$ cat config.mk
export PLATFORM = ihp-sg13g2
export DESIGN_NAME = riscv_v_bw_reduct_ctrl
export DESIGN_NICKNAME = d
export VERILOG_FILES = /design/src/rtl/riscv_v_pkg.sv /design/src/rtl/riscv_v_bw_reduct_operand_mux.sv /design/src/rtl/riscv_v_bw_reduct_ctrl.sv
export SDC_FILE = /design/constraint.sdc
export NUM_CORES = 1
export LEC_CHECK = 0
export BUFFER_PORTS_ARGS = -buffer_cell sg13g2_buf_2
export CAP_MARGIN = 20
export CELL_PAD_IN_SITES_DETAIL_PLACEMENT = 0
export CELL_PAD_IN_SITES_GLOBAL_PLACEMENT = 2
export CORE_UTILIZATION = 30
export CTS_BUF_LIST = sg13g2_buf_8
export CTS_CLUSTER_DIAMETER = 50
export DETAILED_ROUTE_END_ITERATION = 16
export HOLD_SLACK_MARGIN = 0.12
export MAX_ROUTING_LAYER = Metal4
export PLACE_DENSITY = 0.87
export SYNTH_ARGS = -nofsm -noshare
export SYNTH_HDL_FRONTEND = slang
export SYNTH_SLANG_ARGS = --single-unit
$ cat constraint.sdc
create_clock -name clk -period 20.4 [get_ports clk]
set_clock_uncertainty 0.1 [all_clocks]
set_input_delay 5.1 -clock clk [delete_from_list [all_inputs] [get_ports clk]]
set_output_delay 5.1 -clock clk [all_outputs]
set_load 0.005 [all_outputs]
$ cat src/rtl/riscv_v_pkg.sv
// Shared types and helpers for the vector bitwise-reduction sequencer.
//   bw_reduct_op_e     : reduction operator (AND / OR / XOR)
//   bw_reduct_state_e  : sequencer state encoding (also visible on dbg_state)
//   decode_op          : maps the 2-bit request opcode, folding the illegal code 3 onto XOR
//   bw_identity        : 64-bit identity fill for an operator (replicated to chunk width)
//   osize_to_vector    : one-hot element-size select for the bitwise unit
//   osize_mask         : low-bit mask covering one element of the given size
package riscv_v_pkg;

  typedef enum logic [1:0] {
    BW_AND = 2'd0,
    BW_OR  = 2'd1,
    BW_XOR = 2'd2
  } bw_reduct_op_e;

  typedef enum logic [2:0] {
    IDLE   = 3'd0,
    READ   = 3'd1,
    FOLD   = 3'd2,
    REDUCE = 3'd3,
    FINAL  = 3'd4,
    DONE   = 3'd5
  } bw_reduct_state_e;

  function automatic bw_reduct_op_e decode_op(input logic [1:0] op);
    bw_reduct_op_e r;
    case (op)
      2'd0:    r = BW_AND;
      2'd1:    r = BW_OR;
      default: r = BW_XOR;
    endcase
    return r;
  endfunction

  // Every chunk width is a multiple of 64, so a 64-bit pattern replicates cleanly.
  function automatic logic [63:0] bw_identity(input bw_reduct_op_e op);
    return (op == BW_AND) ? 64'hFFFF_FFFF_FFFF_FFFF : 64'h0;
  endfunction

  function automatic logic [3:0] osize_to_vector(input logic [1:0] osize);
    return 4'b0001 << osize;
  endfunction

  function automatic logic [63:0] osize_mask(input logic [1:0] osize);
    logic [63:0] m;
    case (osize)
      2'd0:    m = 64'h0000_0000_0000_00FF;
      2'd1:    m = 64'h0000_0000_0000_FFFF;
      2'd2:    m = 64'h0000_0000_FFFF_FFFF;
      default: m = 64'hFFFF_FFFF_FFFF_FFFF;
    endcase
    return m;
  endfunction

endpackage

$ cat src/rtl/riscv_v_bw_reduct_operand_mux.sv
// Combinational operand builder for the bitwise unit.
//   state   : current sequencer state (bw_reduct_state_e encoding)
//   op      : latched operator (bw_reduct_op_e encoding)
//   osize   : latched element size (0=8b .. 3=64b)
//   acc     : accumulator
//   rd_data : chunk returned by the register file
//   scalar  : latched vs1[0]
//   rd_mask : per-byte active mask (only with RISCV_V_BW_REDUCT_MASK_EN)
//   srca/srcb : operands; zero in states that do not use the unit
// FOLD   : acc  OP chunk (inactive bytes replaced by the identity byte)
// REDUCE : acc  OP identity fill, unit reduces across elements
// FINAL  : {identity, scalar elem0} OP acc
module riscv_v_bw_reduct_operand_mux
  import riscv_v_pkg::*;
#(
  parameter int DATA_WIDTH = 128
) (
  input  logic [2:0]              state,
  input  logic [1:0]              op,
  input  logic [1:0]              osize,
  input  logic [DATA_WIDTH-1:0]   acc,
  input  logic [DATA_WIDTH-1:0]   rd_data,
  input  logic [63:0]             scalar,
`ifdef RISCV_V_BW_REDUCT_MASK_EN
  input  logic [DATA_WIDTH/8-1:0] rd_mask,
`endif
  output logic [DATA_WIDTH-1:0]   srca,
  output logic [DATA_WIDTH-1:0]   srcb
);

  localparam int NUM_BYTES = DATA_WIDTH / 8;

  logic [DATA_WIDTH-1:0] ident;
  logic [DATA_WIDTH-1:0] elem0_vec;
  logic [DATA_WIDTH-1:0] data_eff;
  int                    ebytes;

  always_comb begin
    ident     = {(DATA_WIDTH/64){bw_identity(bw_reduct_op_e'(op))}};
    ebytes    = 32'sd1 << osize;

    // Scalar occupies element 0 only; the rest must not disturb the result.
    elem0_vec = ident;
    for (int b = 0; b < 8; b++) begin
      if (b < ebytes) elem0_vec[8*b +: 8] = scalar[8*b +: 8];
    end

    data_eff = rd_data;
`ifdef RISCV_V_BW_REDUCT_MASK_EN
    for (int b = 0; b < NUM_BYTES; b++) begin
      if (!rd_mask[b]) data_eff[8*b +: 8] = ident[8*b +: 8];
    end
`endif

    srca = '0;
    srcb = '0;
    case (state)
      FOLD: begin
        srca = acc;
        srcb = data_eff;
      end
      REDUCE: begin
        srca = acc;
        srcb = ident;
      end
      FINAL: begin
        srca = elem0_vec;
        srcb = acc;
      end
      default: ;
    endcase
  end

  // NUM_BYTES only sizes the optional mask loop.
  logic unused_nb;
  assign unused_nb = (NUM_BYTES == 0);

endmodule

$ cat src/rtl/riscv_v_bw_reduct_ctrl.sv
// Sequencer for vredand / vredor / vredxor over a 1..MAX_CHUNKS register group.
// Streams chunks from the register file, folds them element-wise into an
// accumulator through the external combinational bitwise unit, reduces the
// accumulator across elements, then combines with the scalar operand.
// Optional feature macro: RISCV_V_BW_REDUCT_MASK_EN (adds per-byte rd_mask).
//
// Ports:
//   clk, rst              : clock, asynchronous active-high reset
//   req_valid/req_ready   : request handshake (req_ready high only when idle)
//   req_op/osize/num_chunks/scalar : request payload, latched on acceptance
//   rd_valid/rd_ready/rd_idx       : chunk read request handshake
//   rd_data_valid/rd_data(/rd_mask): read return (only consumed in FOLD)
//   bw_*                  : bitwise unit controls/operands, zero when unit idle
//   bw_result             : unit result, same cycle
//   res_valid/res_ready/res_data   : scalar result handshake
//   flush                 : abort the current operation
//   dbg_state             : current state encoding
//
// Handshakes: a transfer happens on a rising clk edge where valid and ready are
// both high; the valid side holds its payload stable until then.
module riscv_v_bw_reduct_ctrl
  import riscv_v_pkg::*;
#(
  parameter int DATA_WIDTH = 128,
  parameter int MAX_CHUNKS = 8
) (
  input  logic                    clk,
  input  logic                    rst,
  input  logic                    req_valid,
  output logic                    req_ready,
  input  logic [1:0]              req_op,
  input  logic [1:0]              req_osize,
  input  logic [3:0]              req_num_chunks,
  input  logic [63:0]             req_scalar,
  output logic                    rd_valid,
  input  logic                    rd_ready,
  output logic [2:0]              rd_idx,
  input  logic                    rd_data_valid,
`ifdef RISCV_V_BW_REDUCT_MASK_EN
  input  logic [DATA_WIDTH/8-1:0] rd_mask,
`endif
  input  logic [DATA_WIDTH-1:0]   rd_data,
  output logic                    bw_is_and,
  output logic                    bw_is_or,
  output logic                    bw_is_xor,
  output logic                    bw_is_reduct,
  output logic [3:0]              bw_osize_vector,
  output logic [DATA_WIDTH-1:0]   bw_srca,
  output logic [DATA_WIDTH-1:0]   bw_srcb,
  input  logic [DATA_WIDTH-1:0]   bw_result,
  output logic                    res_valid,
  input  logic                    res_ready,
  output logic [63:0]             res_data,
  input  logic                    flush,
  output logic [2:0]              dbg_state
);

  localparam int NUM_BYTES = DATA_WIDTH / 8;
  localparam logic [3:0] MAX_N = 4'(MAX_CHUNKS);

  bw_reduct_state_e      state;
  bw_reduct_op_e         op_q;
  logic [1:0]            osize_q;
  logic [2:0]            last_q;
  logic [63:0]           scalar_q;
  logic [DATA_WIDTH-1:0] acc;
  logic [2:0]            cnt;

  bw_reduct_op_e         req_op_e;
  logic [3:0]            n_minus_1;
  logic                  fold_data;
  logic                  unit_active;
  logic [DATA_WIDTH-1:0] mux_a;
  logic [DATA_WIDTH-1:0] mux_b;

  assign req_op_e  = decode_op(req_op);
  // Out-of-range lengths collapse to a single chunk (last index 0).
  assign n_minus_1 = (req_num_chunks == 4'd0 || req_num_chunks > MAX_N) ? 4'd0
                                                                        : req_num_chunks - 4'd1;

  assign fold_data   = (state == FOLD) && rd_data_valid;
  assign unit_active = fold_data || (state == REDUCE) || (state == FINAL);

  riscv_v_bw_reduct_operand_mux #(
    .DATA_WIDTH(DATA_WIDTH)
  ) u_mux (
    .state   (state),
    .op      (op_q),
    .osize   (osize_q),
    .acc     (acc),
    .rd_data (rd_data),
    .scalar  (scalar_q),
`ifdef RISCV_V_BW_REDUCT_MASK_EN
    .rd_mask (rd_mask),
`endif
    .srca    (mux_a),
    .srcb    (mux_b)
  );

  assign bw_srca         = unit_active ? mux_a : '0;
  assign bw_srcb         = unit_active ? mux_b : '0;
  assign bw_is_and       = unit_active && (op_q == BW_AND);
  assign bw_is_or        = unit_active && (op_q == BW_OR);
  assign bw_is_xor       = unit_active && (op_q == BW_XOR);
  assign bw_is_reduct    = (state == REDUCE);
  assign bw_osize_vector = unit_active ? osize_to_vector(osize_q) : 4'b0000;

  assign rd_idx    = cnt;
  assign dbg_state = state;

  always_ff @(posedge clk or posedge rst) begin
    if (rst) begin
      state     <= IDLE;
      op_q      <= BW_AND;
      osize_q   <= 2'd0;
      last_q    <= 3'd0;
      scalar_q  <= 64'd0;
      acc       <= '0;
      cnt       <= 3'd0;
      req_ready <= 1'b1;
      rd_valid  <= 1'b0;
      res_valid <= 1'b0;
      res_data  <= 64'd0;
    end else if (flush && state != IDLE) begin
      // Abort: any read return arriving this cycle is dropped with the state.
      state     <= IDLE;
      req_ready <= 1'b1;
      rd_valid  <= 1'b0;
      res_valid <= 1'b0;
    end else begin
      case (state)
        IDLE: begin
          if (req_valid) begin
            op_q      <= req_op_e;
            osize_q   <= req_osize;
            last_q    <= n_minus_1[2:0];
            scalar_q  <= req_scalar;
            acc       <= {(DATA_WIDTH/64){bw_identity(req_op_e)}};
            cnt       <= 3'd0;
            req_ready <= 1'b0;
            rd_valid  <= 1'b1;
            state     <= READ;
          end
        end
        READ: begin
          if (rd_ready) begin
            rd_valid <= 1'b0;
            state    <= FOLD;
          end
        end
        FOLD: begin
          if (rd_data_valid) begin
            acc <= bw_result;
            cnt <= cnt + 3'd1;
            if (cnt == last_q) begin
              state <= REDUCE;
            end else begin
              rd_valid <= 1'b1;
              state    <= READ;
            end
          end
        end
        REDUCE: begin
          acc   <= bw_result;
          state <= FINAL;
        end
        FINAL: begin
          res_data  <= bw_result[63:0] & osize_mask(osize_q);
          res_valid <= 1'b1;
          state     <= DONE;
        end
        DONE: begin
          if (res_ready) begin
            res_valid <= 1'b0;
            req_ready <= 1'b1;
            state     <= IDLE;
          end
        end
        default: begin
          state     <= IDLE;
          req_ready <= 1'b1;
          rd_valid  <= 1'b0;
          res_valid <= 1'b0;
        end
      endcase
    end
  end

  // NUM_BYTES documents the mask width; referenced so the build stays lint-clean.
  logic unused_nb;
  assign unused_nb = (NUM_BYTES == 0);

endmodule

==> results_dict.tcl, run 1 <==
set metrics [dict create \
    dp_slack_ns 7.94 \
    dpl.cell_count 2470 \
    netlist.area_leader.share 0.434 \
    antennaDiodeCount 0 \
    critPathBufInv 10 \
    start_util 0.303 \
    multi_input_area_sq_um 13600 \
    layout_setup_ws_ns 7.90 \
    grtUsageTotal 0.137 \
    placed_area_sq_um 35300 \
    drv_fanout 0 \
    power.density_nw_per_um2 56.6 \
    hp-class "flop to flop" \
    synth_most_common_cell "dfrbpq_1" \
    crit_path_end_kind "primary output" \
    cap_viol_max_count 0 \
    grt_overflow 0 \
    design_area_sq_um 37000 \
    ys.flop_type "dfrbpq_1" \
    postCtsHoldBufs 0 \
    root_buffer "buf_8" \
    tightest_slew_ns 0.526 \
    finalSetupViolations 0 \
    area_delta_synth_final_pct 20.6 \
    synth_nets 2031 \
    cp.required_ns 15.20 \
    vias 15601 \
    place.detailed.hpwl_um 85400 \
    fin_setup_tns_ns 0 \
    drtPass1Iterations 7 \
    peakVddDrop_uv 868 \
    post_cts_resized 0 \
    netlist_instances 1696 \
    die-area_sq_um 126000 \
    cts_tree "done" \
    whs_ns 0.180 \
    max_stage_delay_ns 0.23 \
    synth_comb_area_leader "compound AO/OA/AOI/OAI gates" \
    fin_nets 2864 \
    synth_compound_area_frac 0.229 \
    power_mw 2.09 \
    period_share 0.613 \
    path_max_fanout 8 \
    cp_slowest_cell "buf_1" \
    grt_pass1_wl_um 140000 \
    numCtsBuffers 57 \
    cts.clk_slew.worst_paths_ns 0.03 \
    tapCellCount 0 \
    hold_viol 0 \
    fin_crit_ns 12.50 \
    layout-drive-gt1-share 0.325 \
    cts_setup_buffers 0 \
    synthTopCellsByArea "dfrbpq_1, mux2_1, a21o_1" \
    ys_ff_latch 272 \
    grt_pass1_vias 16927 \
    power_leakage_nw 4220 \
    drc 0 \
    core_area_sq_um 101000 \
    yosys-top-cells-count "dfrbpq_1, nand2_1, mux2_1" \
    rsz0062_at_grt "false" \
    gp_congestion 0.814 \
    fin_cells 2557 \
    slew_viol_final 0 \
    antenna_found_initial 0 \
    clockBufferDepth 3 \
    crit_chain "buf_2, or2_1, a21oi_2, buf_1, buf_1, buf_1, buf_1, buf_1, buf_1, buf_1, buf_1, a21oi_1, buf_2" \
    synth_area_sq_um 30700 \
    crit_path_start_kind "input port" \
    synth_xor_area_frac 0.00189 \
    ant_nets 0 \
    die_h_um 355 \
    drtIter0Drc 781 \
    final-seq-area_sq_um 13300 \
    outcome "completed" \
    routed_wl_um 99900 \
    final_core_util 0.365 \
    synthSimpleGateAreaFrac 0.0903 \
    routed_via_density 6.10 \
    yosysSeqAreaShare 0.434 \
    htree_levels 3 \
    ys_warn_count 1 \
    synthDistinctLibCells 31 \
    placementRows 84 \
    crit_type "input port to primary output" \
    io_buffers 671 \
    die_w_um 355 \
    io_pins 672 \
    cp.arrival_ns 7.30 \
    synth.mux.area_fraction 0.122 \
    wire_per_inst_um 39.1 \
    numClockSinks 272 \
    grt_max_degree 9 \
    relSlewSlack 0.790 \
    fillers 6581 \
    worst_path_most_repeated_cell "buf_1" \
    clk_latency_ns 0.32 \
    max_freq_ghz 0.0800 \
    synth.largest_area_cell "dfrbpq_1" \
    synth_area_per_cell_sq_um 18.1 \
    crit_family "buffers and inverters" \
]
-- worst min-delay path, cell delays in order, from the launching register on --
cell and delay [ns]:
dfrbpq_1 0.17, nand2_1 0.04, o21ai_1 0.04
-- placed cells by master (no fill, tap or decap), drive strengths merged --
cell type | netlist | final
a21oi | 239 | 239
nand4 | 2 | 2
nor2b | 9 | 9
mux2 | 207 | 207
nand3b | 3 | 3
nor3 | 9 | 9
o21ai | 108 | 108
buf | 205 | 1041
nand3 | 5 | 5
a21o | 151 | 151
xor2 | 1 | 1
xnor2 | 3 | 3
dfrbpq | 272 | 272
nand2b | 6 | 6
a22oi | 155 | 155
and2 | 44 | 44
nor2 | 35 | 35
inv | 10 | 35
nor4 | 1 | 1
nand2 | 227 | 227
or2 | 4 | 4
-- layer usage --
metal,vias to the layer above,track usage,routed length (um)
Metal1,7956,-,-
Metal2,7354,0.183,39500
Metal3,291,0.210,58700
Metal4,0,0.000604,1750
Metal5,-,-,0
-- where the power goes --
part	switching, mW	internal [mW]
sequential	0.132	1.04
combinational	0.261	0.259
clock	0.165	0.233
total	0.558	1.53
-- final cells by class --
class / count / share of cell area
repair buffers: 979 / 0.225
flip-flops and latches: 272 / 0.360
multi-input cells: 1209 / 0.368
clock inverters: 25 / 0.00627
clock buffers: 62 / 0.0395
inverters: 10 / 0.00152
-- flip-flops by register name (all words and copies together) (netlist names) --
register   flops
acc          128
dbg_state      3
last_q         3
op_q           2
osize_q        2
rd_idx         3
rd_valid       1
req_ready      1
res_data      64
res_valid      1
scalar_q      64
-- path summary, 6_finish.rpt --
path                            slack (ns)  depth (start not counted)     startpoint            to
worst min register to register        0.18                          2   res_data[17]  res_data[17]
worst max register to register       17.62                         12   dbg_state[1]       acc[68]
worst max-delay path                  7.90                         13  rd_data_valid   bw_srca[76]
worst min-delay path                  0.18                          2   res_data[17]  res_data[17]
min in group asynchronous             5.07                          2            rst       acc[37]
max in group asynchronous            13.52                          9            rst       acc[92]
-- kinds of logic after synthesis --
kind of cell | after synthesis
AO/OA/AOI/OAI | 653
AND/OR/NAND/NOR | 345
flip-flops | 272
buffers and inverters | 215
multiplexers | 207
XOR/XNOR | 4
(Power assumes the default switching activity.)
==> inputs of run 2 (changes only) <==
- ABC_AREA: unset -> 1
- CORE_UTILIZATION: 30 -> 28
- PLACE_DENSITY: 0.87 -> 0.91
- clock period: 20.4 -> 11.4 ns (I/O delays scaled with it)
==> run 2 against run 1 <==
Compared with the run above: critical path type unchanged; routed wire length shrank 3.0%; combinational power grew to 2.9 times the previous value; clock power grew 85%; via count grew 8.5%; critical path depth shrank 3; highest routed layer unchanged; design area shrank 1.1%; clock-buffer cell count grew 4; synthesized cell count grew 16%; core utilization shrank 0.42 points; worst setup slack lost 4.1 ns; sequential power grew 77%.
==> results_dict.tcl, run 2 <==
set metrics [dict create \
    synth_nets 2308 \
    postCtsHoldBufs 0 \
    synth.mux.area_fraction 0.0101 \
    reg_top3 "acc x128, res_data x64, scalar_q x64" \
    peakVddDrop_uv 1790 \
    grt_overflow 0 \
    core_area_sq_um 101000 \
    hp-class "flop to flop" \
    crit_family "buffers and inverters" \
    metal3_length_um 52400 \
    synth_compound_area_frac 0.247 \
    crit_type "input port to primary output" \
    yosysSeqAreaShare 0.466 \
    max_stage_delay_ns 0.33 \
    vias 16933 \
    numClockSinks 272 \
    grtUsageTotal 0.134 \
    grt_max_degree 9 \
    cp.required_ns 8.45 \
    start_util 0.282 \
    netlist_instances 1973 \
    worstHoldStart "res_data[61]" \
    drc 0 \
    metal4_length_um 1130 \
    worst_path_most_repeated_cell "buf_1" \
    whs_ns 0.197 \
    cts_setup_buffers 0 \
    largest_reg_flops 128 \
    reg2reg_setup_slack_ns 8.49 \
    synth_comb_area_leader "compound AO/OA/AOI/OAI gates" \
    layout_common_cells "buf_2, buf_1, nand2_1, o21ai_1, dfrbpq_1" \
    grt_pass1_wl_um 139000 \
    crit_chain "buf_2, a21oi_1, buf_1, buf_1, buf_1, buf_1, buf_1, buf_1, nor2_1, buf_2" \
    crit_path_start_kind "input port" \
    die_h_um 355 \
    area_delta_synth_final_pct 27.9 \
    fin_crit_ns 7.61 \
    cts_tree "done" \
    htree_levels 3 \
    ys_warn_count 1 \
    drtPass1Iterations 4 \
    routed_wl_um 96900 \
    max_freq_ghz 0.131 \
    die_w_um 355 \
    hold_viol 0 \
    antenna_found_initial 3 \
    io_buffers 671 \
    period_share 0.667 \
    cp-endpoint "bw_srcb[49]" \
    drtIter0Drc 950 \
    relSlewSlack 0.765 \
    r2r_end "acc[63]" \
    cts.clk_slew.worst_paths_ns 0.03 \
    place.detailed.hpwl_um 82600 \
    cp_slowest_cell "a21oi_1" \
    slew_viol_final 0 \
    cap_viol_max_count 0 \
    synth.largest_area_cell "dfrbpq_1" \
    netlist.area_leader.share 0.466 \
    top_register "acc" \
    wl_metal2_um 43400 \
    rr_worst_depth 13 \
    fin_cells 2865 \
    clockBufferDepth 3 \
    crit_path_end_kind "primary output" \
    path_max_fanout 8 \
    gp_congestion 0.819 \
    power_leakage_nw 4200 \
    finalSetupViolations 0 \
    fin_setup_tns_ns 0 \
    cp_num_cells 10 \
    synthDistinctLibCells 28 \
    final_core_util 0.361 \
    root_buffer "buf_8" \
    outcome "completed" \
    crit_path_start "rd_data_valid" \
    clk_latency_ns 0.32 \
    cp.arrival_ns 4.66 \
    die-area_sq_um 126000 \
    critPathBufInv 8 \
    numCtsBuffers 57 \
    yosys-top-cells-count "nand2_1, o21ai_1, dfrbpq_1" \
    ant_nets 0 \
    tapCellCount 0 \
    power.density_nw_per_um2 119 \
    routed_via_density 5.91 \
    dpl.cell_count 2768 \
    layout-drive-gt1-share 0.267 \
    final_common_cell "buf_2" \
    tightest_slew_ns 0.590 \
    synth_most_common_cell "nand2_1" \
    wire_per_inst_um 33.8 \
    ys_ff_latch 272 \
    placed_area_sq_um 34800 \
    grt_pass1_vias 17929 \
    synthTopCellsByArea "dfrbpq_1, o21ai_1, nand2_1" \
    rsz0062_at_grt "false" \
    synth_area_per_cell_sq_um 14.5 \
    drv_fanout 0 \
    synth_area_sq_um 28600 \
    ys.flop_type "dfrbpq_1" \
    placementRows 84 \
    fin_nets 3162 \
    io_pins 672 \
    reg2reg_from "dbg_state[1]" \
    synthSimpleGateAreaFrac 0.167 \
    post_cts_resized 0 \
    synth_xor_area_frac 0.00203 \
    design_area_sq_um 36600 \
]
run 2: layout make-up:
| class | count | area (sq um) |
|---|---|---|
| inverters | 140 | 777 |
| multi-input cells | 1352 | 12200 |
| clock inverters | 28 | 234 |
| fillers | 6787 | 64800 |
| repair buffers | 1004 | 8500 |
| flip-flops and latches | 272 | 13300 |
| clock buffers | 66 | 1560 |
| diodes | 3 | 16.3 |
run 2: worst min-delay path by stage:
| stage | end | cells past startpoint |
|---|---|---|
| after CTS | res_data[61] | 2 |
| final | res_data[61] | 2 |
| after floorplan | rd_valid | 2 |
| after global placement | rd_valid | 2 |
| after detailed placement | res_data[16] | 2 |
| after global routing | scalar_q[60] | 2 |
run 2: cells by family after synthesis:
logic type	count (synthesis)
xor+xnor	4
buf+inv	349
simple gates	632
flops	272
compound gates	700
mux	16
run 2: per-stage QoR:
| stage | setup WS (ns) | total power [mW] |
|---|---|---|
| 3_3_place_gp | 3.84 | 3.55 |
| 4_1_cts | 3.79 | 4.33 |
| 3_5_place_dp | 3.80 | 3.59 |
| 2_1_floorplan | 3.65 | 3.15 |
| 5_1_grt | 3.61 | 4.60 |
| 6_report | 3.79 | 4.34 |
run 2: metal layers:
| layer | track usage | share of wire |
|---|---|---|
| Metal2 | 0.201 | 0.45 |
| Metal3 | 0.187 | 0.54 |
| Metal4 | 0 | 0.012 |
| Metal5 | - | 0 |
run 2: tightest hold or removal path: cells and delay by family (launching register included):
kind                   cells  cell delay [ns]
AOI/OAI and AO/OA          1             0.05
buffers and inverters      1             0.03
DFF                        1             0.18
run 2: power by group:
part	internal [mW]	switching (mW)	total, mW
Clock	0.441	0.296	0.740
Sequential	1.88	0.189	2.07
Combinational	0.527	0.998	1.53
Total	2.85	1.48	4.34
==> inputs of run 3 (changes only) <==
- CORE_UTILIZATION: 28 -> 30
- PLACE_DENSITY: 0.91 -> 0.93
- clock period: 11.4 -> 7.3 ns (I/O delays scaled with it)
==> run 3 against run 2 <==
Compared with the run above: non-clock buffer count shrank 8; cell count is the same; routed wire length grew 3.9%; combinational power grew 57%; power grew 59%; via count grew 4.3%; critical path type unchanged; flip-flop and latch count is the same; clock power grew 69%; sequential share of layout area shrank 0.14 points; worst setup slack lost 1.7 ns; global-route usage grew 1.2 points.
==> results_dict.tcl, run 3 (synthesis gave the netlist of run 2 again) <==
set metrics [dict create \
    grt_overflow 0 \
    cts_setup_buffers 0 \
    crit_type "input port to primary output" \
    path_max_fanout 8 \
    cp.required_ns 5.38 \
    layout_setup_ws_ns 2.11 \
    peakVddDrop_uv 2810 \
    io_buffers 671 \
    wire_per_inst_um 35.2 \
    tightest_slew_ns 0.932 \
    power.density_nw_per_um2 188 \
    crit_path_end_kind "primary output" \
    max_stage_delay_ns 0.20 \
    gp_congestion 0.811 \
    root_buffer "buf_8" \
    routed_wl_um 101000 \
    drtPass1Iterations 5 \
    grtUsageTotal 0.146 \
    die-area_sq_um 118000 \
    drv_fanout 0 \
    postCtsHoldBufs 0 \
    core_area_sq_um 94400 \
    placementRows 81 \
    die_h_um 344 \
    grt_pass1_vias 17947 \
    layout-drive-gt1-share 0.272 \
    cp_slowest_cell "buf_2" \
    reg2reg_from "dbg_state[1]" \
    crit_path_start "rd_data_valid" \
    antenna_found_initial 0 \
    vias 17666 \
    top_register "acc" \
    hp-class "flop to flop" \
    area_delta_synth_final_pct 28.4 \
    fin_nets 3157 \
    rsz0062_at_grt "false" \
    die_w_um 344 \
    clockBufferDepth 3 \
    layout_common_cells "buf_2, nand2_1, buf_1, o21ai_1, dfrbpq_1" \
    grt_max_degree 9 \
    max_freq_ghz 0.193 \
    fin_setup_tns_ns 0 \
    antennaDiodeCount 0 \
    fin_crit_ns 5.19 \
    grt_pass1_wl_um 143000 \
    place.detailed.hpwl_um 86000 \
    hold_viol 0 \
    crit_path_start_kind "input port" \
    crit_family "buffers and inverters" \
    outcome "completed" \
    clk_latency_ns 0.33 \
    drtIter0Drc 1279 \
    relSlewSlack 0.628 \
    power_mw 6.90 \
    finalSetupViolations 0 \
    worst_path_most_repeated_cell "buf_1" \
    worstHoldStart "rd_valid" \
    routed_via_density 6.17 \
    whs_ns 0.188 \
    drc 0 \
    slew_viol_final 0 \
    crit_chain "buf_2, a21oi_1, buf_2, buf_4, buf_1, buf_1, buf_1, buf_1, nor2_1, buf_2" \
    ant_nets 0 \
    final_common_cell "buf_2" \
    io_pins 672 \
    htree_levels 3 \
    numCtsBuffers 60 \
    cap_viol_max_count 0 \
    numClockSinks 272 \
    post_cts_resized 0 \
    tapCellCount 0 \
    power_leakage_nw 3770 \
    largest_reg_flops 128 \
    dp_slack_ns 2.10 \
    start_util 0.303 \
    cp.arrival_ns 3.27 \
    period_share 0.711 \
    cts_tree "done" \
    fillers 6154 \
    critPathBufInv 8 \
    reg_top3 "acc x128, res_data x64, scalar_q x64" \
    cts.clk_slew.worst_paths_ns 0.03 \
]
## run 3: worst reg2reg max path: stages (launching register included)
cell      delay [ns]
dfrbpq_1        0.26
inv_1           0.07
nor2_1          0.25
buf_1           0.27
buf_1           0.21
buf_1           0.20
buf_1           0.23
buf_1           0.21
buf_1           0.19
buf_1           0.18
buf_1           0.16
a21oi_1         0.11
o21ai_1         0.09
## run 3: power by group
| group | total (mW) | switching [mW] | internal, mW |
|---|---|---|---|
| clock | 1.25 | 0.493 | 0.756 |
| combinational | 2.40 | 1.57 | 0.830 |
| sequential | 3.24 | 0.302 | 2.94 |
## run 3: final cells by class
type | count | area, sq um | share of cell area
Sequential cell | 272 | 13300 | 0.363
Multi-Input combinational cell | 1352 | 12200 | 0.332
Timing Repair Buffer | 996 | 8460 | 0.230
Clock buffer | 72 | 1700 | 0.0462
Inverter | 140 | 777 | 0.0211
Clock inverter | 33 | 299 | 0.00815
## run 3: metrics by stage
stage,instance area (sq um),utilization,cells
3_5_place_dp,34700,0.368,2760
2_1_floorplan,28600,-,1973
5_1_grt,36700,0.389,2865
6_report,36700,0.389,2865
3_3_place_gp,34700,0.368,2760
4_1_cts,36700,0.389,2865
## run 3: final timing paths
kind	end	slack, ns	depth (start not counted)
min in group asynchronous	scalar_q[59]	1.93	3
setup reg to reg	acc[3]	4.64	12
setup / recovery	bw_srcb[54]	2.11	10
hold / removal	rd_valid	0.19	2
max in group asynchronous	scalar_q[20]	3.80	8
hold reg to reg	rd_valid	0.19	2
## run 3: per-layer routing
layer,vias to the layer above,GRT usage,routed length [um]
Metal3,580,0.176,46000
Metal4,0,0.00175,4220
Metal1,8716,-,-
Metal2,8370,0.254,50500
Metal5,-,-,0
